This run uses the ASAP7 PDK with modified .lib files. The gates' delay, capacitance and power values were changed, so the results differ from those of the original ASAP7. The other PDK files (.lef, .gds, wire RC) are unchanged.

$ cat src/rtl/key_event_sched.sv
// key_event_sched: turns raw PS/2 scan-code bytes into one event per key press.
// It strips break (F0 xx) and extended (E0 ...) sequences and suppresses typematic
// repeat. Accepted make codes are queued and handed out over a valid/ready handshake.
module key_event_sched #(
  parameter int DEPTH   = 4,
  parameter int AW      = 2,
  parameter int TIMEOUT = 50000,
  parameter int TW      = 16
) (
  input  logic       clk,
  input  logic       reset,
  input  logic       rx_done_tick,
  input  logic [7:0] rx_data,
  input  logic       key_ready,
  output logic       key_valid,
  output logic [7:0] key_code,
  output logic [7:0] held_code,
  output logic       overflow
);

  typedef enum logic [1:0] {IDLE, BRK, EXT, EXT_BRK} state_t;

  localparam logic [AW:0]   FULL_CNT = (AW+1)'(DEPTH);
  localparam logic [TW-1:0] TO_LAST  = TW'(TIMEOUT - 1);

  state_t        state, state_n;
  logic [TW-1:0] tmo_cnt, tmo_cnt_n;
  logic [7:0]    held_n;
  logic          push_req;
  logic          ignored;

  logic [7:0]    mem [DEPTH];
  logic [AW-1:0] wr_ptr, rd_ptr, wr_ptr_n, rd_ptr_n;
  logic [AW:0]   count, count_n;
  logic          pop, full, push_ok, ovf_set;
  logic [7:0]    head_n;

  // Protocol bytes that never represent a key.
  always_comb begin
    ignored = (rx_data inside {8'h00, 8'hAA, 8'hEE, 8'hFA, 8'hFE, 8'hFF});
  end

  // Parser: next state, make-code push request and held-key tracking.
  always_comb begin
    state_n  = state;
    held_n   = held_code;
    push_req = 1'b0;
    case (state)
      IDLE: begin
        if (rx_done_tick) begin
          if (rx_data == 8'hE0) begin
            state_n = EXT;
          end else if (rx_data == 8'hF0) begin
            state_n = BRK;
          end else if (!ignored && !(held_code != 8'h00 && rx_data == held_code)) begin
            push_req = 1'b1;
            held_n   = rx_data;
          end
        end
      end
      BRK: begin
        if (rx_done_tick) begin
          if (rx_data == held_code) held_n = 8'h00;
          state_n = IDLE;
        end else if (tmo_cnt == TO_LAST) begin
          state_n = IDLE;
        end
      end
      EXT: begin
        if (rx_done_tick) begin
          state_n = (rx_data == 8'hF0) ? EXT_BRK : IDLE;
        end else if (tmo_cnt == TO_LAST) begin
          state_n = IDLE;
        end
      end
      EXT_BRK: begin
        if (rx_done_tick || tmo_cnt == TO_LAST) state_n = IDLE;
      end
      default: state_n = IDLE;
    endcase
    // Every byte in a prefix state leaves that state, so the counter only
    // survives idle cycles; any state change (or IDLE) restarts it.
    tmo_cnt_n = (state_n == IDLE || state_n != state) ? '0 : tmo_cnt + 1'b1;
  end

  // FIFO bookkeeping and the registered head-of-queue value.
  always_comb begin
    pop      = key_valid && key_ready;
    full     = (count == FULL_CNT);
    push_ok  = push_req && (!full || pop);
    ovf_set  = push_req && full && !pop;
    wr_ptr_n = push_ok ? wr_ptr + 1'b1 : wr_ptr;
    rd_ptr_n = pop ? rd_ptr + 1'b1 : rd_ptr;
    count_n  = count;
    if (push_ok && !pop) count_n = count + 1'b1;
    if (!push_ok && pop) count_n = count - 1'b1;
    // The slot being written becomes the head only when the queue is
    // otherwise empty after this cycle's pop; bypass it so the output is
    // valid one cycle after the strobe.
    if (count_n == '0) begin
      head_n = 8'h00;
    end else if (push_ok && wr_ptr == rd_ptr_n) begin
      head_n = rx_data;
    end else begin
      head_n = mem[rd_ptr_n];
    end
  end

  // State, counters and registered outputs.
  always_ff @(posedge clk) begin
    if (reset) begin
      state     <= IDLE;
      tmo_cnt   <= '0;
      held_code <= 8'h00;
      wr_ptr    <= '0;
      rd_ptr    <= '0;
      count     <= '0;
      key_valid <= 1'b0;
      key_code  <= 8'h00;
      overflow  <= 1'b0;
    end else begin
      state     <= state_n;
      tmo_cnt   <= tmo_cnt_n;
      held_code <= held_n;
      wr_ptr    <= wr_ptr_n;
      rd_ptr    <= rd_ptr_n;
      count     <= count_n;
      key_valid <= (count_n != '0);
      key_code  <= head_n;
      if (ovf_set) overflow <= 1'b1;
    end
  end

  // FIFO storage.
  always_ff @(posedge clk) begin
    if (push_ok) mem[wr_ptr] <= rx_data;
  end

endmodule

$ cat config.mk
export PLATFORM = asap7
export DESIGN_NAME = key_event_sched
export DESIGN_NICKNAME = d
export VERILOG_FILES = /design/src/rtl/key_event_sched.sv
export SDC_FILE = /design/constraint.sdc
export NUM_CORES = 1
export LEC_CHECK = 0
export BC_NLDM_LIB_FILES = /design/modified/asap7sc7p5t_AO_RVT_FF_nldm_211120.lib /design/modified/asap7sc7p5t_INVBUF_RVT_FF_nldm_220122.lib /design/modified/asap7sc7p5t_OA_RVT_FF_nldm_211120.lib /design/modified/asap7sc7p5t_SIMPLE_RVT_FF_nldm_211120.lib /design/modified/asap7sc7p5t_SEQ_RVT_FF_nldm_220123.lib
export BUFFER_PORTS_ARGS = -buffer_cell BUFx2_ASAP7_75t_R
export CAP_MARGIN = 20
export CORE_MARGIN = 3
export CORE_UTILIZATION = 50
export CORNER = BC
export DETAILED_ROUTE_END_ITERATION = 8
export HOLD_SLACK_MARGIN = 10.0
export PLACE_DENSITY_LB_ADDON = 0.2
export SYNTH_ARGS = -nofsm -noshare
export SYNTH_HDL_FRONTEND = slang
export SYNTH_SLANG_ARGS = --single-unit
$ cat constraint.sdc
# times in ps, capacitances in fF
create_clock -name clk -period 365 [get_ports clk]
set_input_delay 73 -clock clk [delete_from_list [all_inputs] [get_ports clk]]
set_output_delay 73 -clock clk [all_outputs]
set_load 0.5 [all_outputs]
$ cat asap7_excerpts/config.mk
# Excerpt of asap7/config.mk
# A value set with ?= is a default, which the design's own settings replace.
export DONT_USE_CELLS          = *x1p*_ASAP7* *xp*_ASAP7*
export DONT_USE_CELLS          += SDF* ICG*
export IO_PLACER_H             ?= M4
export IO_PLACER_V             ?= M5
export PLACE_DENSITY ?= 0.60
export MIN_ROUTING_LAYER       ?= M2
export MIN_CLK_ROUTING_LAYER   ?= M4
export MAX_ROUTING_LAYER       ?= M7
$ cat asap7_excerpts/tech.lef
# Excerpt of asap7/lef/asap7_tech_1x_201209.lef
LAYER M1
  TYPE ROUTING ;
  DIRECTION VERTICAL ;
  PITCH 0.036 ;
  WIDTH 0.018 ;
END M1
LAYER M2
  TYPE ROUTING ;
  DIRECTION HORIZONTAL ;
  WIDTH 0.018 ;
  PITCH 0.045 0.036 ;
END M2
LAYER M3
  TYPE ROUTING ;
  DIRECTION VERTICAL ;
  PITCH 0.036 ;
  WIDTH 0.018 ;
END M3
LAYER M4
  TYPE ROUTING ;
  DIRECTION HORIZONTAL ;
  PITCH 0.048 ;
  WIDTH 0.024 ;
END M4
LAYER M5
  TYPE ROUTING ;
  DIRECTION VERTICAL ;
  PITCH 0.048 ;
  WIDTH 0.024 ;
END M5
LAYER M6
  TYPE ROUTING ;
  DIRECTION HORIZONTAL ;
  PITCH 0.064 ;
  WIDTH 0.032 ;
END M6
LAYER M7
  TYPE ROUTING ;
  DIRECTION VERTICAL ;
  PITCH 0.064 ;
  WIDTH 0.032 ;
  TYPE ROUTING ;
  DIRECTION VERTICAL ;
END M7
# Excerpt of asap7/lef/asap7sc7p5t_28_R_1x_220121a.lef
SITE asap7sc7p5t
  CLASS CORE ;
  SIZE 0.054 BY 0.270 ;
END asap7sc7p5t
$ cat asap7_excerpts/setRC.tcl
# Excerpt of asap7/setRC.tcl
# Resistance in kohm and capacitance in fF, per um of wire. Final timing uses extracted values instead.
set_layer_rc -layer M2 -resistance 4.62311E-02 -capacitance 1.84542E-01
set_layer_rc -layer M3 -resistance 3.63251E-02 -capacitance 1.53955E-01
set_layer_rc -layer M4 -resistance 2.03083E-02 -capacitance 1.89434E-01
set_layer_rc -layer M5 -resistance 1.93005E-02 -capacitance 1.71593E-01
set_layer_rc -layer M6 -resistance 1.18619E-02 -capacitance 1.76146E-01
set_layer_rc -layer M7 -resistance 1.25311E-02 -capacitance 1.47030E-01
set_wire_rc -signal -resistance 3.23151E-02 -capacitance 1.73323E-01
set_wire_rc -clock -resistance 5.13971E-02 -capacitance 1.44549E-01
$ cat asap7_excerpts/modified/cells.lib
/* Modified .lib (not the original ASAP7 values) */
/* An excerpt, not the whole library; the values are the modified ones that the flow read. Cells:
   for some kinds of gate, the type with the most instances after synthesis of run 1. Some cells of
   the worst setup path after synthesis of run 1 are included. Some of that path's arcs have their
   delay table, with only the index points near the path's slews and loads. Where several tables fit
   an arc's edges, the slowest sets its delay; tables that set no delay on this path are left out.
   Further tables are examples, with their first few index points only. Units and nominal
   conditions, the same in each file, are given once. Everything else is left out. */
/* /design/modified/asap7sc7p5t_AO_RVT_FF_nldm_211120.lib (modified) */
library (asap7sc7p5t_AO_RVT_FF_nldm_211120) {
  delay_model : table_lookup;
  capacitive_load_unit (1,ff);
  leakage_power_unit : "1pW";
  time_unit : "1ps";
  voltage_unit : "1V";
  nom_voltage : 0.77;
  lu_table_template (delay_template_7x7_x1) {
    variable_1 : input_net_transition;
    variable_2 : total_output_net_capacitance;
  }
  cell (AO21x1_ASAP7_75t_R) {
    area : 0.08748;
    leakage_power () {
      value : 197.656;
    }
    pin (Y) {
      direction : output;
      function : "(A1 * A2) + (B)";
      timing () {
        related_pin : "A1";
        timing_sense : positive_unate;
        timing_type : combinational;
        cell_fall (delay_template_7x7_x1) {
          index_1 ("40, 80, 160");
          index_2 ("0.72, 1.44");
          values ( \
            "28.0862, 30.8538", \
            "35.5042, 38.451", \
            "46.4213, 49.5764" \
          );
        }
      }
    }
    pin (A1) {
      direction : input;
      capacitance : 0.73781;
    }
    pin (A2) {
      direction : input;
      capacitance : 0.754666;
    }
    pin (B) {
      direction : input;
      capacitance : 0.755011;
    }
  }
}
/* /design/modified/asap7sc7p5t_INVBUF_RVT_FF_nldm_220122.lib (modified) */
library (asap7sc7p5t_INVBUF_RVT_FF_nldm_211120) {
  lu_table_template (delay_template_7x7_x1) {
    variable_1 : input_net_transition;
    variable_2 : total_output_net_capacitance;
  }
  cell (BUFx2_ASAP7_75t_R) {
    area : 0.0729;
    leakage_power () {
      value : 233.103;
    }
    pin (Y) {
      direction : output;
      function : "A";
    }
    pin (A) {
      direction : input;
      capacitance : 0.594353;
    }
  }
  cell (BUFx3_ASAP7_75t_R) {
    area : 0.08748;
    pin (Y) {
      direction : output;
      function : "A";
      timing () {
        related_pin : "A";
        timing_sense : positive_unate;
        timing_type : combinational;
        cell_fall (delay_template_7x7_x1) {
          index_1 ("5, 10, 20, 40");
          index_2 ("5.76, 11.52");
          values ( \
            "19.9675, 25.7728", \
            "21.9136, 27.7211", \
            "25.6472, 31.4702", \
            "31.4946, 37.4322" \
          );
        }
      }
    }
    pin (A) {
      direction : input;
      capacitance : 0.714318;
    }
  }
  cell (INVx1_ASAP7_75t_R) {
    area : 0.04374;
    leakage_power () {
      value : 39.4656;
    }
    pin (Y) {
      direction : output;
      function : "!A";
    }
    pin (A) {
      direction : input;
      capacitance : 0.840971;
    }
  }
  cell (INVx3_ASAP7_75t_R) {
    area : 0.0729;
    pin (Y) {
      direction : output;
      function : "!A";
      timing () {
        related_pin : "A";
        timing_sense : negative_unate;
        timing_type : combinational;
        cell_rise (delay_template_7x7_x1) {
          index_1 ("40, 80, 160");
          index_2 ("2.88, 5.76");
          values ( \
            "21.5237, 29.6543", \
            "28.9008, 39.889", \
            "39.5971, 54.1232" \
          );
        }
      }
    }
    pin (A) {
      direction : input;
      capacitance : 2.41012;
    }
  }
}
/* /design/modified/asap7sc7p5t_OA_RVT_FF_nldm_211120.lib (modified) */
library (asap7sc7p5t_OA_RVT_FF_nldm_211120) {
  lu_table_template (delay_template_7x7_x1) {
    variable_1 : input_net_transition;
    variable_2 : total_output_net_capacitance;
  }
  power_lut_template (power_template_7x7_x1) {
    variable_1 : input_transition_time;
    variable_2 : total_output_net_capacitance;
  }
  cell (OA21x2_ASAP7_75t_R) {
    area : 0.10206;
    leakage_power () {
      value : 309.006;
    }
    pin (Y) {
      direction : output;
      function : "(A1 * B) + (A2 * B)";
      timing () {
        related_pin : "B";
        timing_sense : positive_unate;
        timing_type : combinational;
        when : "(A1 * !A2)";
        cell_rise (delay_template_7x7_x1) {
          index_1 ("20, 40, 80");
          index_2 ("1.44, 2.88");
          values ( \
            "17.985, 20.4034", \
            "20.6273, 23.1088", \
            "24.4303, 26.9618" \
          );
        }
      }
      internal_power () {
        related_pin : "B";
        when : "(!A1 * A2)";
        rise_power (power_template_7x7_x1) {
          index_1 ("5, 10");
          index_2 ("1.44, 2.88, 5.76");
          values ( \
            "0.216678, 0.226705, 0.237879", \
            "0.21079, 0.220152, 0.23192" \
          );
        }
      }
    }
    pin (A1) {
      direction : input;
      capacitance : 0.77913;
    }
    pin (A2) {
      direction : input;
      capacitance : 0.817097;
    }
    pin (B) {
      direction : input;
      capacitance : 0.801764;
    }
  }
}
/* /design/modified/asap7sc7p5t_SIMPLE_RVT_FF_nldm_211120.lib (modified) */
library (asap7sc7p5t_SIMPLE_RVT_FF_nldm_250407) {
  lu_table_template (delay_template_7x7) {
    variable_1 : input_net_transition;
    variable_2 : total_output_net_capacitance;
  }
  power_lut_template (power_template_7x7) {
    variable_1 : input_transition_time;
    variable_2 : total_output_net_capacitance;
  }
  cell (AND2x2_ASAP7_75t_R) {
    area : 0.08748;
    cell_leakage_power : 238.527;
    leakage_power () {
      value : 238.527;
    }
    pin (Y) {
      direction : output;
      function : "(A * B)";
      timing () {
        related_pin : "A";
        timing_sense : positive_unate;
        timing_type : combinational;
        cell_rise (delay_template_7x7) {
          index_1 ("5, 10");
          index_2 ("1.44, 2.88");
          values ( \
            "15.9792, 18.7153", \
            "17.0457, 19.7792" \
          );
        }
      }
    }
    pin (A) {
      direction : input;
      capacitance : 0.537251;
    }
    pin (B) {
      direction : input;
      capacitance : 0.54816;
    }
  }
  cell (NAND2x1_ASAP7_75t_R) {
    area : 0.08748;
    cell_leakage_power : 164.301;
    leakage_power () {
      value : 164.301;
    }
    pin (Y) {
      direction : output;
      function : "(!A) + (!B)";
      timing () {
        related_pin : "B";
        timing_sense : negative_unate;
        timing_type : combinational;
        cell_rise (delay_template_7x7) {
          index_1 ("20, 40");
          index_2 ("0.72, 1.44");
          values ( \
            "16.0739, 20.544", \
            "21.3275, 27.184" \
          );
        }
      }
      internal_power () {
        related_pin : "B";
        rise_power (power_template_7x7) {
          index_1 ("5, 10, 20");
          index_2 ("0.72, 1.44, 2.88");
          values ( \
            "0.204604, 0.223698, 0.241169", \
            "0.186611, 0.203177, 0.222446", \
            "0.18025, 0.19016, 0.203456" \
          );
        }
      }
    }
    pin (A) {
      direction : input;
      capacitance : 1.39188;
    }
    pin (B) {
      direction : input;
      capacitance : 1.39391;
    }
  }
  cell (NOR2x1_ASAP7_75t_R) {
    area : 0.08748;
    cell_leakage_power : 105.508;
    leakage_power () {
      value : 105.508;
    }
    pin (Y) {
      direction : output;
      function : "(!A * !B)";
      timing () {
        related_pin : "A";
        timing_sense : negative_unate;
        timing_type : combinational;
        cell_rise (delay_template_7x7) {
          index_1 ("5, 10, 20");
          index_2 ("0.72, 1.44");
          values ( \
            "8.85511, 11.3205", \
            "10.4457, 12.9898", \
            "12.4948, 15.5281" \
          );
        }
      }
    }
    pin (A) {
      direction : input;
      capacitance : 1.44896;
    }
    pin (B) {
      direction : input;
      capacitance : 1.46857;
    }
  }
  cell (OR3x1_ASAP7_75t_R) {
    area : 0.08748;
    cell_leakage_power : 105.57;
    leakage_power () {
      value : 105.57;
    }
    pin (Y) {
      direction : output;
      function : "(A) + (B) + (C)";
    }
    pin (A) {
      direction : input;
      capacitance : 0.960932;
    }
    pin (B) {
      direction : input;
      capacitance : 0.901385;
    }
    pin (C) {
      direction : input;
      capacitance : 0.950014;
    }
  }
  cell (OR5x1_ASAP7_75t_R) {
    area : 0.11664;
    pin (Y) {
      direction : output;
      function : "(A) + (B) + (C) + (D) + (E)";
      timing () {
        related_pin : "E";
        timing_sense : positive_unate;
        timing_type : combinational;
        cell_fall (delay_template_7x7) {
          index_1 ("10, 20, 40");
          index_2 ("0.72, 1.44");
          values ( \
            "31.3736, 34.4458", \
            "32.7844, 35.859", \
            "35.0907, 38.1797" \
          );
        }
      }
    }
    pin (A) {
      direction : input;
      capacitance : 0.83399;
    }
    pin (B) {
      direction : input;
      capacitance : 0.768043;
    }
    pin (C) {
      direction : input;
      capacitance : 0.765097;
    }
    pin (D) {
      direction : input;
      capacitance : 0.765694;
    }
    pin (E) {
      direction : input;
      capacitance : 0.825624;
    }
  }
  cell (XOR2x2_ASAP7_75t_R) {
    area : 0.16038;
    cell_leakage_power : 279.164;
    leakage_power () {
      value : 279.164;
    }
    pin (Y) {
      direction : output;
      function : "(A * !B) + (!A * B)";
      timing () {
        related_pin : "A";
        timing_sense : non_unate;
        timing_type : combinational;
        cell_rise (delay_template_7x7) {
          index_1 ("5, 10");
          index_2 ("1.44, 2.88");
          values ( \
            "28.3998, 31.5782", \
            "30.2038, 33.3873" \
          );
        }
      }
    }
    pin (A) {
      direction : input;
      capacitance : 1.24478;
    }
    pin (B) {
      direction : input;
      capacitance : 1.35217;
    }
  }
}
/* /design/modified/asap7sc7p5t_SEQ_RVT_FF_nldm_220123.lib (modified) */
library (asap7sc7p5t_SEQ_RVT_FF_nldm_220123) {
  lu_table_template (delay_template_7x7) {
    variable_1 : input_net_transition;
    variable_2 : total_output_net_capacitance;
  }
  power_lut_template (passive_power_template_7x1) {
    variable_1 : input_transition_time;
  }
  cell (DFFHQNx1_ASAP7_75t_R) {
    area : 0.2916;
    leakage_power () {
      value : 385.787;
    }
    pin (QN) {
      direction : output;
      function : "IQN";
      timing () {
        related_pin : "CLK";
        timing_sense : non_unate;
        timing_type : rising_edge;
        cell_fall (delay_template_7x7) {
          index_1 ("5, 10");
          index_2 ("2.88, 5.76");
          values ( \
            "70.6613, 85.7233", \
            "73.2615, 88.3218" \
          );
        }
      }
    }
    pin (CLK) {
      direction : input;
      capacitance : 0.584651;
      internal_power () {
        when : "(!D * !QN)";
        fall_power (passive_power_template_7x1) {
          index_1 ("5, 10, 20");
          values ( \
            "0.744537, 0.738527, 0.733178" \
          );
        }
      }
    }
    pin (D) {
      direction : input;
      capacitance : 0.695912;
    }
    ff (IQN,IQNN) {
      clocked_on : "CLK";
      next_state : "!D";
    }
  }
}
The following results are with the modified .lib, not the original.
# Word-level counts from Yosys, hierarchy flattened
# Memories as Yosys holds them, arrays and structs flattened. A register that Yosys moved wholly into a read port is not among the register bits.
# Index checks and enable logic that the tools add are counted.
[word_totals] reg_bits=35 ramBits=32 word_cells=87 n_memories=1
[classes] add_sub_neg=5 eq_ne=20 muxes=26 n_reduce_logical=27
[mem_list] memory="mem" words=4 word_bits=8 read_ports=1 rd_clocked_by_memory_dff=1 write_ports=1 line_no="32" source="logic [7:0] mem [DEPTH];"
[op_table] op="8-bit == test, second input constant" count=7
[op_table] op="8-bit two-way mux" count=6
[op_table] op="2-bit two-way mux" count=9
[op_table] op="16-bit by 1-bit adder with 16-bit output, second input constant" count=1
[op_table] op="16-bit == test, second input constant" count=1
[op_table] op="8-bit one-hot mux with 2 select lines" count=1
[op_table] op="2-bit != test, second input constant" count=6
[op_table] op="8-bit == test" count=1
[op_table] op="1-bit logical AND" count=8
[op_table] op="8-bit zero test" count=1
[op_table] op="2-bit one-hot mux with 4 select lines" count=1
[op_table] op="8-bit nonzero test" count=1
[op_table] op="1-bit two-way mux" count=7
[op_table] op="7-bit AND reduction" count=1
[op_table] op="3-bit two-way mux" count=2
[op_table] op="6-bit nonzero test" count=1
[op_table] op="1-bit zero test" count=5
[op_table] op="2-bit by 1-bit adder with 2-bit output, second input constant" count=2
[op_table] op="2-bit == test, second input constant" count=2
[op_table] op="2-bit zero test" count=2
[op_table] op="2-bit OR reduction" count=2
[op_table] op="3-bit by 1-bit adder with 3-bit output, second input constant" count=1
[op_table] op="3-bit == test, second input constant" count=1
[op_table] op="3-bit zero test" count=1
[op_table] op="other kinds (6)" count=8

# Longest topological paths before layout
# Gate-level depths: netlist of run 1.
[depth] depth_word=15 ltp_mapped=10 ltp_nobuf=6

# Worst setup path after synthesis of run 1
# No wires, ideal clock.
[synth_timing] kind="flip-flop to flip-flop" startpoint="register key_valid" endpoint="memory mem[3][6]" setup_time_ps=25.6 arrival_time_ps=322.3 required_ps=339.4 setup_slack_ps=17.1 path_stages_with_launch=10 path_buffers=3 path_cell_list="DFFHQNx1 > INVx3 > NAND2x1 > AO21x1 > BUFx3 > OR5x1 > BUFx3 > BUFx3 > NAND2x1 > OA21x2"
[synth_via] elab_chain_cells=5
[synth_rtl] element="start: declaration" line_no="15" source="output logic key_valid,"
[synth_rtl] element="start signal: assignment" line_no="128" source="key_valid <= (count_n != '0);"
[synth_rtl] element="1-bit logical AND" line_no="88" source="pop = key_valid && key_ready;"
[synth_rtl] element="1-bit logical OR" line_no="90" source="push_ok = push_req && (!full || pop);"
[synth_rtl] element="1-bit logical AND" line_no="90"
[synth_rtl] element="1-bit two-way mux" line_no="136" source="if (push_ok) mem[wr_ptr] <= rx_data;"
[synth_rtl] element="1-bit two-way mux (implied by the code)" line_no="136"
[synth_rtl] element="end: declaration" line_no="32"
# No other way between the ends.

# Worst setup path in the final report of run 1
[layout_timing] startpoint="register key_valid" endpoint="register key_code[3], read port of mem"
[layout_via] elab_chain_cells=8 elab_cells_between_ends=12
[layout_rtl] element="1-bit logical AND (*)" line_no="88"
[layout_rtl] element="1-bit logical OR" line_no="90"
[layout_rtl] element="1-bit logical AND" line_no="90"
[layout_rtl] element="1-bit logical AND / 1-bit zero test (equally long branches)" line_no="95, 96"
[layout_rtl] element="3-bit two-way mux / 1-bit logical AND (equally long branches)" line_no="95, 96"
[layout_rtl] element="3-bit two-way mux" line_no="96" source="if (!push_ok && pop) count_n = count - 1'b1;"
[layout_rtl] element="3-bit zero test" line_no="100" source="if (count_n == '0) begin"
[layout_rtl] element="2-bit OR reduction (no line)"
[layout_rtl] element="end: declaration" line_no="16" source="output logic [7:0] key_code,"
# Mark *: on every way between the ends. The rest lies on a longest branch, timed or not.
# A chain may end at the register's enable or synchronous reset.

# Use of the excerpt's cells after synthesis of run 1
[synth_cell_usage] cell_type="DFFHQNx1" count=75 total_area_um2=21.870
[synth_cell_usage] cell_type="OA21x2" count=50 total_area_um2=5.103
[synth_cell_usage] cell_type="NAND2x1" count=44 total_area_um2=3.849
[synth_cell_usage] cell_type="INVx1" count=34 total_area_um2=1.487
[synth_cell_usage] cell_type="AND2x2" count=24 total_area_um2=2.100
[synth_cell_usage] cell_type="AO21x1" count=20 total_area_um2=1.750
[synth_cell_usage] cell_type="OR3x1" count=19 total_area_um2=1.662
[synth_cell_usage] cell_type="BUFx2" count=16 total_area_um2=1.166
[synth_cell_usage] cell_type="NOR2x1" count=15 total_area_um2=1.312
[synth_cell_usage] cell_type="XOR2x2" count=7 total_area_um2=1.123
[synth_cell_usage] cell_type="OR5x1" count=7 total_area_um2=0.816
[synth_cell_usage] cell_type="BUFx3" count=7 total_area_um2=0.612
[synth_cell_usage] cell_type="INVx3" count=1 total_area_um2=0.073
[synth_cell_usage] cell_type="types not in the excerpt (25)" count=142 total_area_um2=20.135
[synth_cell_usage] cell_type="all cells" count=461 total_area_um2=63.058

# Worst setup path after synthesis of run 1, arc by arc
# No wires, ideal clock.
[synth_path_start] kind="flip-flop to flip-flop" launch_clock_arrival_ps=0.0
[synth_path_arcs] cell_type="DFFHQNx1" pins="CLK->QN" edge_in_out="rise->fall" input_slew_ps=0.0 load_fF=5.45 arc_delay_ps=81.5
[synth_path_arcs] cell_type="INVx3" pins="A->Y" edge_in_out="fall->rise" input_slew_ps=62.5 load_fF=5.13 arc_delay_ps=33.3
[synth_path_arcs] cell_type="NAND2x1" pins="A->Y" edge_in_out="rise->fall" input_slew_ps=40.8 load_fF=4.20 arc_delay_ps=30.0
[synth_path_arcs] cell_type="AO21x1" pins="A1->Y" edge_in_out="fall->fall" input_slew_ps=40.8 load_fF=0.71 arc_delay_ps=28.2
[synth_path_arcs] cell_type="BUFx3" pins="A->Y" edge_in_out="fall->fall" input_slew_ps=9.9 load_fF=8.68 arc_delay_ps=24.8
[synth_path_arcs] cell_type="OR5x1" pins="E->Y" edge_in_out="fall->fall" input_slew_ps=21.1 load_fF=0.71 arc_delay_ps=32.9
[synth_path_arcs] cell_type="BUFx3" pins="A->Y" edge_in_out="fall->fall" input_slew_ps=11.5 load_fF=10.47 arc_delay_ps=27.2
[synth_path_arcs] cell_type="BUFx3" pins="A->Y" edge_in_out="fall->fall" input_slew_ps=24.6 load_fF=8.50 arc_delay_ps=29.8
[synth_path_arcs] cell_type="NAND2x1" pins="B->Y" edge_in_out="fall->rise" input_slew_ps=21.2 load_fF=0.80 arc_delay_ps=16.9
[synth_path_arcs] cell_type="OA21x2" pins="B->Y" edge_in_out="rise->rise" input_slew_ps=27.5 load_fF=0.70 arc_delay_ps=17.7
[synth_path_end] arrival_time_ps=322.3 required_ps=339.4 setup_slack_ps=17.1

The following results are with the modified .lib, not the original.
==> results of run 1 <==
## power by group
part           total [mW]  internal [mW]  switching, mW
clock network       0.193         0.0701          0.123
logic               0.335          0.176          0.159
registers           0.501          0.438         0.0623
total                1.03          0.684          0.344
## per-layer routing
layer / track usage, % / wire length, microns
M2: 10.8 / 504
M3: 9.51 / 575
M4: 2.15 / 94
M5: 1.62 / 39
M6: 0 / 0
M7: 0 / 0
## area by class of cell
type | instances | area [sq um] | area share [%]
inverter | 35 | 1.56 | 2.23
clock buffer | 11 | 1.11 | 1.59
timing repair buffer | 79 | 6.90 | 9.87
sequential | 75 | 21.9 | 31.3
tap | 80 | 2.33 | 3.34
multi-input combinational | 315 | 35.7 | 51.1
clock inverter | 5 | 0.335 | 0.480
## cell families after synthesis
kind of cell              after synthesis  share of synthesized area, %
and+or+nand+nor                       182                          28.2
AOI/OAI and AO/OA                     120                          25.1
DFF                                    75                          34.7
buffers and inverters                  71                          8.67
xor gates and xnor gates               13                          3.40
## worst min path at each step
stage | slack [ps] | start | to | cells past startpoint
6_report | 46 | reset | state[1] | 3
5_1_grt | 44 | key_ready | rd_ptr[1] | 3
4_1_cts | 44 | reset | state[1] | 3
3_5_place_dp | 73 | overflow | overflow | 2
3_3_place_gp | 73 | overflow | overflow | 2
2_1_floorplan | 71 | tmo_cnt[10] | tmo_cnt[10] | 2
## through the flow
stage          cell area (sq um)  cells  setup slack, ps
2_1_floorplan               63.1    461             17.1
3_3_place_gp                68.2    583            -4.34
3_5_place_dp                68.2    583            -7.59
4_1_cts                     69.7    599             10.4
5_1_grt                     69.8    600             7.45
6_report                    69.8    600             17.3
## cells in the final DEF (no fill, tap or decap), types with 6 or more instances in the layout
cell type | Yosys | final
AND2x2_ASAP7_75t_R | 24 | 24
AND3x1_ASAP7_75t_R | 19 | 19
AND4x1_ASAP7_75t_R | 20 | 20
AND5x1_ASAP7_75t_R | 10 | 10
AO211x2_ASAP7_75t_R | 10 | 10
AO21x1_ASAP7_75t_R | 20 | 20
AOI211x1_ASAP7_75t_R | 19 | 19
BUFx2_ASAP7_75t_R | 16 | 30
BUFx3_ASAP7_75t_R | 7 | 43
BUFx4_ASAP7_75t_R | 0 | 9
BUFx6f_ASAP7_75t_R | 11 | 7
DFFHQNx1_ASAP7_75t_R | 75 | 74
INVx1_ASAP7_75t_R | 34 | 34
NAND2x1_ASAP7_75t_R | 44 | 44
NOR2x1_ASAP7_75t_R | 15 | 15
OA21x2_ASAP7_75t_R | 50 | 50
OAI21x1_ASAP7_75t_R | 6 | 6
OR3x1_ASAP7_75t_R | 19 | 19
OR4x1_ASAP7_75t_R | 9 | 9
OR5x1_ASAP7_75t_R | 7 | 7
XOR2x2_ASAP7_75t_R | 7 | 7
## worst max-delay path: stages (launching register included)
cell	delay (ps)
DFFHQNx1_ASAP7_75t_R	82
INVx3_ASAP7_75t_R	27
NAND2x1_ASAP7_75t_R	32
AO21x1_ASAP7_75t_R	48
NOR3x2_ASAP7_75t_R	59
AOI21x1_ASAP7_75t_R	47
AND4x1_ASAP7_75t_R	34
## repair_timing
| action | in CTS | in global routing |
|---|---|---|
| setup endpoints to repair | 0 | 6 |
| gates resized for setup | 0 | 1 |
| endpoints found under the hold margin | 0 | 0 |
| setup buffers | 0 | 1 |
## sequential cells by signal, indices dropped and copies added, names as in the netlist
signal     flops
overflow       1
held_code      8
key_code       8
state          2
tmo_cnt       16
mem           32
rd_ptr         2
count          3
key_valid      1
wr_ptr         2
==> results.cfg, run 1 <==
[sta]
relSlewSlack_pct = 55.7
setup-violations-final = 0
worst_clock_skew_ps = 4.14
timing.final.hold_violations = 0
clock.fmax_mhz = 2880
fin_worst_hold_slack_ps = 46.1
finalSetupTns_ps = 0
period_utilisation_layout_pct = 95.3
fin_crit_ps = 348
worstMarginPinSlew_ps = 142
rsz_0062_raised_after_global_routing = false
slew_violations = 0

[routing]
first_pass_iters = 2
route.detailed.drc = 0
routed-via-count = 4218
wl_per_cell_microns = 2.02
wirelength_mm = 1.21
route.detailed.vias_per_inst = 7.03
ant_nets = 0
drt_first_iter_violations = 54

[setup_path]
regToRegStartpoint = key_valid
setup.worst_path.class = flop to flop
startpoint_class_of_the_critical_path = flop
r2r.worst_path.cells = 6
worstSetupEndpointType = flop
worst-endpoint-required_ps = 411
worstPathMaxFanout = 11
regToRegEndpoint = key_code[3]
ff2ff_setup_slack_ps = 17
crit_path_start = key_valid
cp-endpoint = key_code[3]
timing.critical_path.arrival_ps = 394

[hold_path]
min_path_type = input port to flop

[floorplan]
core-area_sq_um = 121
fp.dieW_microns = 17.2
io_pins = 30
initial_utilization_pct = 52.2
die-height_microns = 17.2
die_area_sq_um = 297
row_count = 40

[placed_design]
io_buffer_count = 29
place_hpwl_microns = 904
place.gp.congestion = 0.518

[synth]
yosys_most_used_dff = DFFHQNx1_ASAP7_75t_R
synth_top_cell_area_share_pct = 34.7
synthesis.area_sq_um = 63.1
post_synthesis_net_count = 473
syn-mean-instance-area_sq_um = 0.137
synth.yosys.warnings = 1
seq_area_frac_synth_pct = 34.7
netlist_instances = 461
list_of_most_frequent_post_synthesis_cells = DFFHQNx1_ASAP7_75t_R, OA21x2_ASAP7_75t_R, NAND2x1_ASAP7_75t_R, INVx1_ASAP7_75t_R, AND2x2_ASAP7_75t_R
synth_area_leaders = DFFHQNx1_ASAP7_75t_R, OA21x2_ASAP7_75t_R, NAND2x1_ASAP7_75t_R, AOI211x1_ASAP7_75t_R, AO211x2_ASAP7_75t_R
synth.ff_latch_count = 75
most_repeated_cell_in_the_gate_level_netlist_after_synthesis = DFFHQNx1_ASAP7_75t_R
synth.lib_cells_used.distinct = 38
post_synth_arst_share_pct = 0
synthDominantAreaCellType = DFFHQNx1_ASAP7_75t_R

[outcome]
run_status = finished, final reports clean

[cts]
clock-root-buffer = BUFx4_ASAP7_75t_R
tritoncts.num_buffers = 9
tritoncts = built
cts-root-to-sink-buffers = 2
worst_setup_hold_path_clk_slew_ps = 23
clk-insertion-delay-late_ps = 60
number_of_hold_repair_buffers_added_at_the_cts_stage = 0
cts_num_sinks = 75
cts-htree-levels = 3

[power]
max-vdd-ir-drop_mv = 6.41
power.density_nw_per_um2 = 14700
power.static_leakage_nw = 104
post-layout-total-power_mw = 1.03

[grt]
grt_pass1_wl_mm = 1.95
pin_count_of_the_biggest_net_entering_global_routing = 18
vias_in_the_first_global_route = 3994
grt_usage_pct = 4.96
grt_overflow = 0

[final_layout]
share_of_the_core_filled_with_cells_in_the_final_layout_pct = 57.9
syn2layout_area_growth_pct = 10.8
number_of_nets_in_the_finished_design = 527
final.fill_count = 620
antennaDiodeCount = 0
layout-drive-gt1-share_pct = 39.6

[run]
max_cap_violations = 0
Power figures use the tool's default switching activity.
==> run 2, diff against run 1 <==
--- a/config.mk
+++ b/config.mk
@@ -14,6 +14,7 @@
 export DETAILED_ROUTE_END_ITERATION = 8
 export HOLD_SLACK_MARGIN = 10.0
 export PLACE_DENSITY_LB_ADDON = 0.2
+export REMOVE_ABC_BUFFERS = 1
 export SYNTH_ARGS = -nofsm -noshare
 export SYNTH_HDL_FRONTEND = slang
 export SYNTH_SLANG_ARGS = --single-unit
The following results are with the modified .lib, not the original.
==> results.cfg, run 2 (same netlist as run 1, synthesis figures left out) <==
[outcome]
run_status = finished, final reports clean

[setup_path]
setup.worst_path.class = flop to flop
regToRegStartpoint = key_valid
worstPathMaxFanout = 9
worst-endpoint-required_ps = 409
regToRegEndpoint = key_code[1]
r2r.worst_path.cells = 6
ff2ff_setup_slack_ps = 23
crit_slowest_cell = DFFHQNx1_ASAP7_75t_R
timing.critical_path.arrival_ps = 386
worstSetupEndpointType = flop
startpoint_class_of_the_critical_path = flop
critical-path-max-stage-delay_ps = 95
critical_path.cell_chain = INVx3 > NAND2x2 > AO21x1 > NOR3x2 > AOI21x1 > AND4x1

[sta]
relSlewSlack_pct = 55.5
worst_clock_skew_ps = 3.86
finalSetupTns_ps = 0
setup-violations-final = 0
slew_violations = 0
clock.fmax_mhz = 2920
fin_crit_ps = 342
timing.final.hold_violations = 0
fin_worst_hold_slack_ps = 40.6
period_utilisation_layout_pct = 93.8
worstMarginPinSlew_ps = 142
rsz_0062_raised_after_global_routing = false
final.setup.worst_slack_ps = 22.6

[placed_design]
worst_setup_slack_before_clock_tree_synthesis_ps = 0.263
numPlacedInstances = 572
placed_area_sq_um = 67.3
place.gp.congestion = 0.577
io_buffer_count = 29
place_hpwl_microns = 891

[run]
max_cap_violations = 0

[power]
power.density_nw_per_um2 = 15100
power.static_leakage_nw = 102
max-vdd-ir-drop_mv = 7.45
post-layout-total-power_mw = 1.04

[grt]
grt_pass1_wl_mm = 1.94
grt_usage_pct = 4.92
grt_overflow = 0
vias_in_the_first_global_route = 3927
pin_count_of_the_biggest_net_entering_global_routing = 18

[final_layout]
reg.largest.list = mem: 32 flops, tmo_cnt: 16 flops
share_of_the_core_filled_with_cells_in_the_final_layout_pct = 57.2
antennaDiodeCount = 0
final_design_area_no_fill_sq_um = 69.0
layout.cells.most_common_list = DFFHQNx1_ASAP7_75t_R, OA21x2_ASAP7_75t_R, NAND2x1_ASAP7_75t_R
layout-drive-gt1-share_pct = 38.1
mostFrequentLayoutCell = DFFHQNx1_ASAP7_75t_R
largest_register_ffs = 32
register_ranked_first_by_flip_flop_count = mem
number_of_nets_in_the_finished_design = 515
syn2layout_area_growth_pct = 9.46
instances_no_fill = 587

[floorplan]
fp.dieW_microns = 17.2
die-height_microns = 17.2
row_count = 40
io_pins = 30
initial_utilization_pct = 52.2
core-area_sq_um = 121
die_area_sq_um = 297

[routing]
route.detailed.drc = 0
ant_nets = 0
drt_first_iter_violations = 100
routed-via-count = 4262
route.detailed.vias_per_inst = 7.26
wirelength_mm = 1.20
first_pass_iters = 4
wl_per_cell_microns = 2.05

[hold_path]
worst_hold_startpoint = rx_data[4]
holdPathEnd = mem[2][4]
min_path_type = input port to flop
timing.hold.worst_path_depth = 2

[cts]
number_of_hold_repair_buffers_added_at_the_cts_stage = 0
cts-htree-levels = 3
worst_setup_hold_path_clk_slew_ps = 23
cts_num_sinks = 75
clk-insertion-delay-late_ps = 59
clock-root-buffer = BUFx4_ASAP7_75t_R
tritoncts.num_buffers = 9
cts-root-to-sink-buffers = 2
tritoncts = built
## run 2: cell types whose count changed in the layout (fill, tap and decap cells not counted)
| cell | previous run | this run |
|---|---|---|
| BUFx3_ASAP7_75t_R | 43 | 32 |
| INVx3_ASAP7_75t_R | 4 | 1 |
| BUFx24_ASAP7_75t_R | 0 | 1 |
| BUFx4f_ASAP7_75t_R | 1 | 0 |
| BUFx6f_ASAP7_75t_R | 7 | 6 |
| DFFHQNx1_ASAP7_75t_R | 74 | 75 |
| DFFHQNx2_ASAP7_75t_R | 1 | 0 |
| INVx2_ASAP7_75t_R | 2 | 3 |
| INVx4_ASAP7_75t_R | 0 | 1 |
| NAND2x1_ASAP7_75t_R | 44 | 43 |
| NAND2x2_ASAP7_75t_R | 2 | 3 |
## run 2: how the worst max path moves through the flow
stage	endpoint	start	depth (start not counted)	slack, ps
2_1_floorplan	mem[3][0]	state[0]	6	-24
3_3_place_gp	key_code[1]	rx_data[7]	8	2
3_5_place_dp	key_code[1]	rx_data[7]	8	0.3
4_1_cts	key_code[1]	key_valid	6	15
5_1_grt	key_code[0]	key_valid	6	11
6_report	key_code[1]	key_valid	6	23
## run 2: final cells by class
| type | count | area (sq um) |
|---|---|---|
| fill | 615 | 51.7 |
| multi-input combinational | 315 | 35.8 |
| sequential | 75 | 21.9 |
| timing repair buffer | 67 | 5.79 |
| tap | 80 | 2.33 |
| inverter | 35 | 1.56 |
| clock buffer | 11 | 1.43 |
| clock inverter | 4 | 0.262 |
## run 2: routing by layer
| layer | wire (microns) | track usage (%) | part of all wire [%] | up-vias |
|---|---|---|---|---|
| M5 | 39 | 1.74 | 3.2 | 0 |
| M7 | 0 | 0 | 0 | - |
| M2 | 490 | 11.1 | 41 | 2321 |
| M3 | 574 | 9.36 | 48 | 199 |
| M6 | 0 | 0 | 0 | 0 |
| M4 | 99 | 1.66 | 8.2 | 32 |
| M1 | - | - | - | 1710 |
## run 2: timing repair
action	4_1_cts	5_1_grt
gates resized for setup	0	1
setup endpoints to repair	0	3
setup buffers	0	0
## run 2: worst max-delay path, delay by kind of cell (launching register included)
family | cells | cell delay [ps]
flip-flops | 1 | 95
buffers and inverters | 1 | 34
AO/OA/AOI/OAI | 2 | 86
AND/OR/NAND/NOR | 3 | 109
## run 2: power breakdown
group          internal (mW)  switching (mW)  leakage [nW]  total [mW]
Sequential             0.438          0.0654          29.7       0.504
Combinational          0.171           0.154          68.8       0.325
Clock                 0.0959           0.119          3.37       0.215
==> run 3, diff against run 2 <==
--- a/config.mk
+++ b/config.mk
@@ -6,14 +6,15 @@
 export NUM_CORES = 1
 export LEC_CHECK = 0
 export BC_NLDM_LIB_FILES = /design/modified/asap7sc7p5t_AO_RVT_FF_nldm_211120.lib /design/modified/asap7sc7p5t_INVBUF_RVT_FF_nldm_220122.lib /design/modified/asap7sc7p5t_OA_RVT_FF_nldm_211120.lib /design/modified/asap7sc7p5t_SIMPLE_RVT_FF_nldm_211120.lib /design/modified/asap7sc7p5t_SEQ_RVT_FF_nldm_220123.lib
-export BUFFER_PORTS_ARGS = -buffer_cell BUFx2_ASAP7_75t_R
 export CAP_MARGIN = 20
 export CORE_MARGIN = 3
 export CORE_UTILIZATION = 50
 export CORNER = BC
 export DETAILED_ROUTE_END_ITERATION = 8
+export DONT_BUFFER_PORTS = 1
 export HOLD_SLACK_MARGIN = 10.0
 export PLACE_DENSITY_LB_ADDON = 0.2
+export RECOVER_POWER = 100
 export REMOVE_ABC_BUFFERS = 1
 export SYNTH_ARGS = -nofsm -noshare
 export SYNTH_HDL_FRONTEND = slang
The following results are with the modified .lib, not the original.
==> results.cfg, run 3 (same netlist as run 1, synthesis figures left out) <==
[sta]
slew_violations = 0
fin_crit_ps = 353
worstMarginPinSlew_ps = 137
rsz_0062_raised_after_global_routing = false
period_utilisation_layout_pct = 96.8
clock.fmax_mhz = 2830
setup-violations-final = 0
worst_clock_skew_ps = 3.72
relSlewSlack_pct = 57.3
finalSetupTns_ps = 0
timing.final.hold_violations = 0
fin_worst_hold_slack_ps = 17.3
final.setup.worst_slack_ps = 11.8

[power]
power.density_nw_per_um2 = 15400
max-vdd-ir-drop_mv = 7.68
power.static_leakage_nw = 96.0

[grt]
grt_pass1_wl_mm = 1.96
pin_count_of_the_biggest_net_entering_global_routing = 18
vias_in_the_first_global_route = 3687
grt_usage_pct = 5.07
grt_overflow = 0

[cts]
cts_num_sinks = 75
worst_setup_hold_path_clk_slew_ps = 22
cts-root-to-sink-buffers = 2
clk-insertion-delay-late_ps = 59
clock-root-buffer = BUFx4_ASAP7_75t_R
tritoncts.num_buffers = 9
tritoncts = built
cts-htree-levels = 3

[floorplan]
core-area_sq_um = 121
initial_utilization_pct = 52.2
fp.dieW_microns = 17.2
row_count = 40
die-height_microns = 17.2
io_pins = 30
die_area_sq_um = 297

[outcome]
run_status = finished, final reports clean

[final_layout]
register_ranked_first_by_flip_flop_count = mem
instances_no_fill = 560
share_of_the_core_filled_with_cells_in_the_final_layout_pct = 55.0
layout.cells.most_common_list = DFFHQNx1_ASAP7_75t_R, OA21x2_ASAP7_75t_R, NAND2x1_ASAP7_75t_R
antennaDiodeCount = 0
mostFrequentLayoutCell = DFFHQNx1_ASAP7_75t_R
number_of_nets_in_the_finished_design = 488
reg.largest.list = mem: 32 flops, tmo_cnt: 16 flops
layout-drive-gt1-share_pct = 34.2
largest_register_ffs = 32
syn2layout_area_growth_pct = 5.34

[routing]
ant_nets = 0
first_pass_iters = 4
drt_first_iter_violations = 136
wl_per_cell_microns = 2.23
wirelength_mm = 1.25
route.detailed.vias_per_inst = 7.47
routed-via-count = 4184
route.detailed.drc = 0

[placed_design]
worst_setup_slack_before_clock_tree_synthesis_ps = 17.3
place_hpwl_microns = 839
numPlacedInstances = 536
place.gp.congestion = 0.540
io_buffer_count = 0

[setup_path]
r2r.worst_path.cells = 7
worstSetupEndpointType = flop
ff2ff_setup_slack_ps = 12
startpoint_class_of_the_critical_path = flop
setup.worst_path.class = flop to flop
worstPathMaxFanout = 16
worst-endpoint-required_ps = 413
regToRegStartpoint = held_code[0]
regToRegEndpoint = mem[0][1]
timing.critical_path.arrival_ps = 401

[hold_path]
min_path_type = input port to flop
timing.hold.worst_path_depth = 2
worst_hold_startpoint = reset
holdPathEnd = held_code[3]

[run]
max_cap_violations = 0
-- run 3: cell types whose count changed in the layout (fill, tap and decap cells not counted), sizes merged --
cell	delta
BUF	-24
INV	-3
-- run 3: where the power goes --
part	switching, mW	internal (mW)	total (mW)	leakage [nW]
clock network	0.116	0.105	0.221	3.68
logic	0.144	0.159	0.303	62.6
registers	0.0611	0.438	0.499	29.7
total	0.321	0.703	1.02	96.0
-- run 3: per-stage QoR --
step | power, mW | cell area [sq um]
5_1_grt | 1.06 | 66.4
2_1_floorplan | 0.775 | 59.2
6_report | 1.02 | 66.4
3_5_place_dp | 0.814 | 64.4
3_3_place_gp | 0.812 | 64.4
4_1_cts | 1.03 | 66.8
-- run 3: critical path, cell delays in order, from the launching register on --
cell	delay, ps
DFFHQNx1_ASAP7_75t_R	85
AND4x1_ASAP7_75t_R	34
NAND2x1_ASAP7_75t_R	19
AO32x2_ASAP7_75t_R	62
OR5x1_ASAP7_75t_R	37
BUFx2_ASAP7_75t_R	41
NAND2x1_ASAP7_75t_R	31
OA21x2_ASAP7_75t_R	19
-- run 3: area by class of cell --
class	count	area, sq um
multi-input combinational	315	35.7
sequential	75	21.9
clock buffer	14	1.69
timing repair buffer	40	3.22
inverter	35	1.53
tap	80	2.33
clock inverter	1	0.0583
fill	634	54.3
-- run 3: repair_timing --
action	CTS	global route
hold endpoints to repair	34	0
setup buffers	0	0
hold buffers	9	0
gates resized for setup	0	0
-- run 3: worst max path at each step --
stage	start	end	slack (ps)	depth (start not counted)
floorplan	state[0]	mem[3][0]	-24	6
global placement	rx_data[5]	held_code[4]	19	8
detailed placement	held_code[0]	key_code[1]	17	7
CTS	held_code[0]	key_code[7]	17	7
global route	held_code[0]	mem[0][1]	3	7
finish	held_code[0]	mem[0][1]	12	7
-- run 3: metal layers --
| metal | global-route usage [%] | up-vias | routed length [microns] |
|---|---|---|---|
| M6 | 0 | 0 | 0 |
| M2 | 11.7 | 2275 | 517 |
| M4 | 2.12 | 37 | 119 |
| M3 | 9.48 | 215 | 578 |
| M1 | - | 1657 | - |
| M5 | 1.34 | 0 | 35 |
| M7 | 0 | - | 0 |
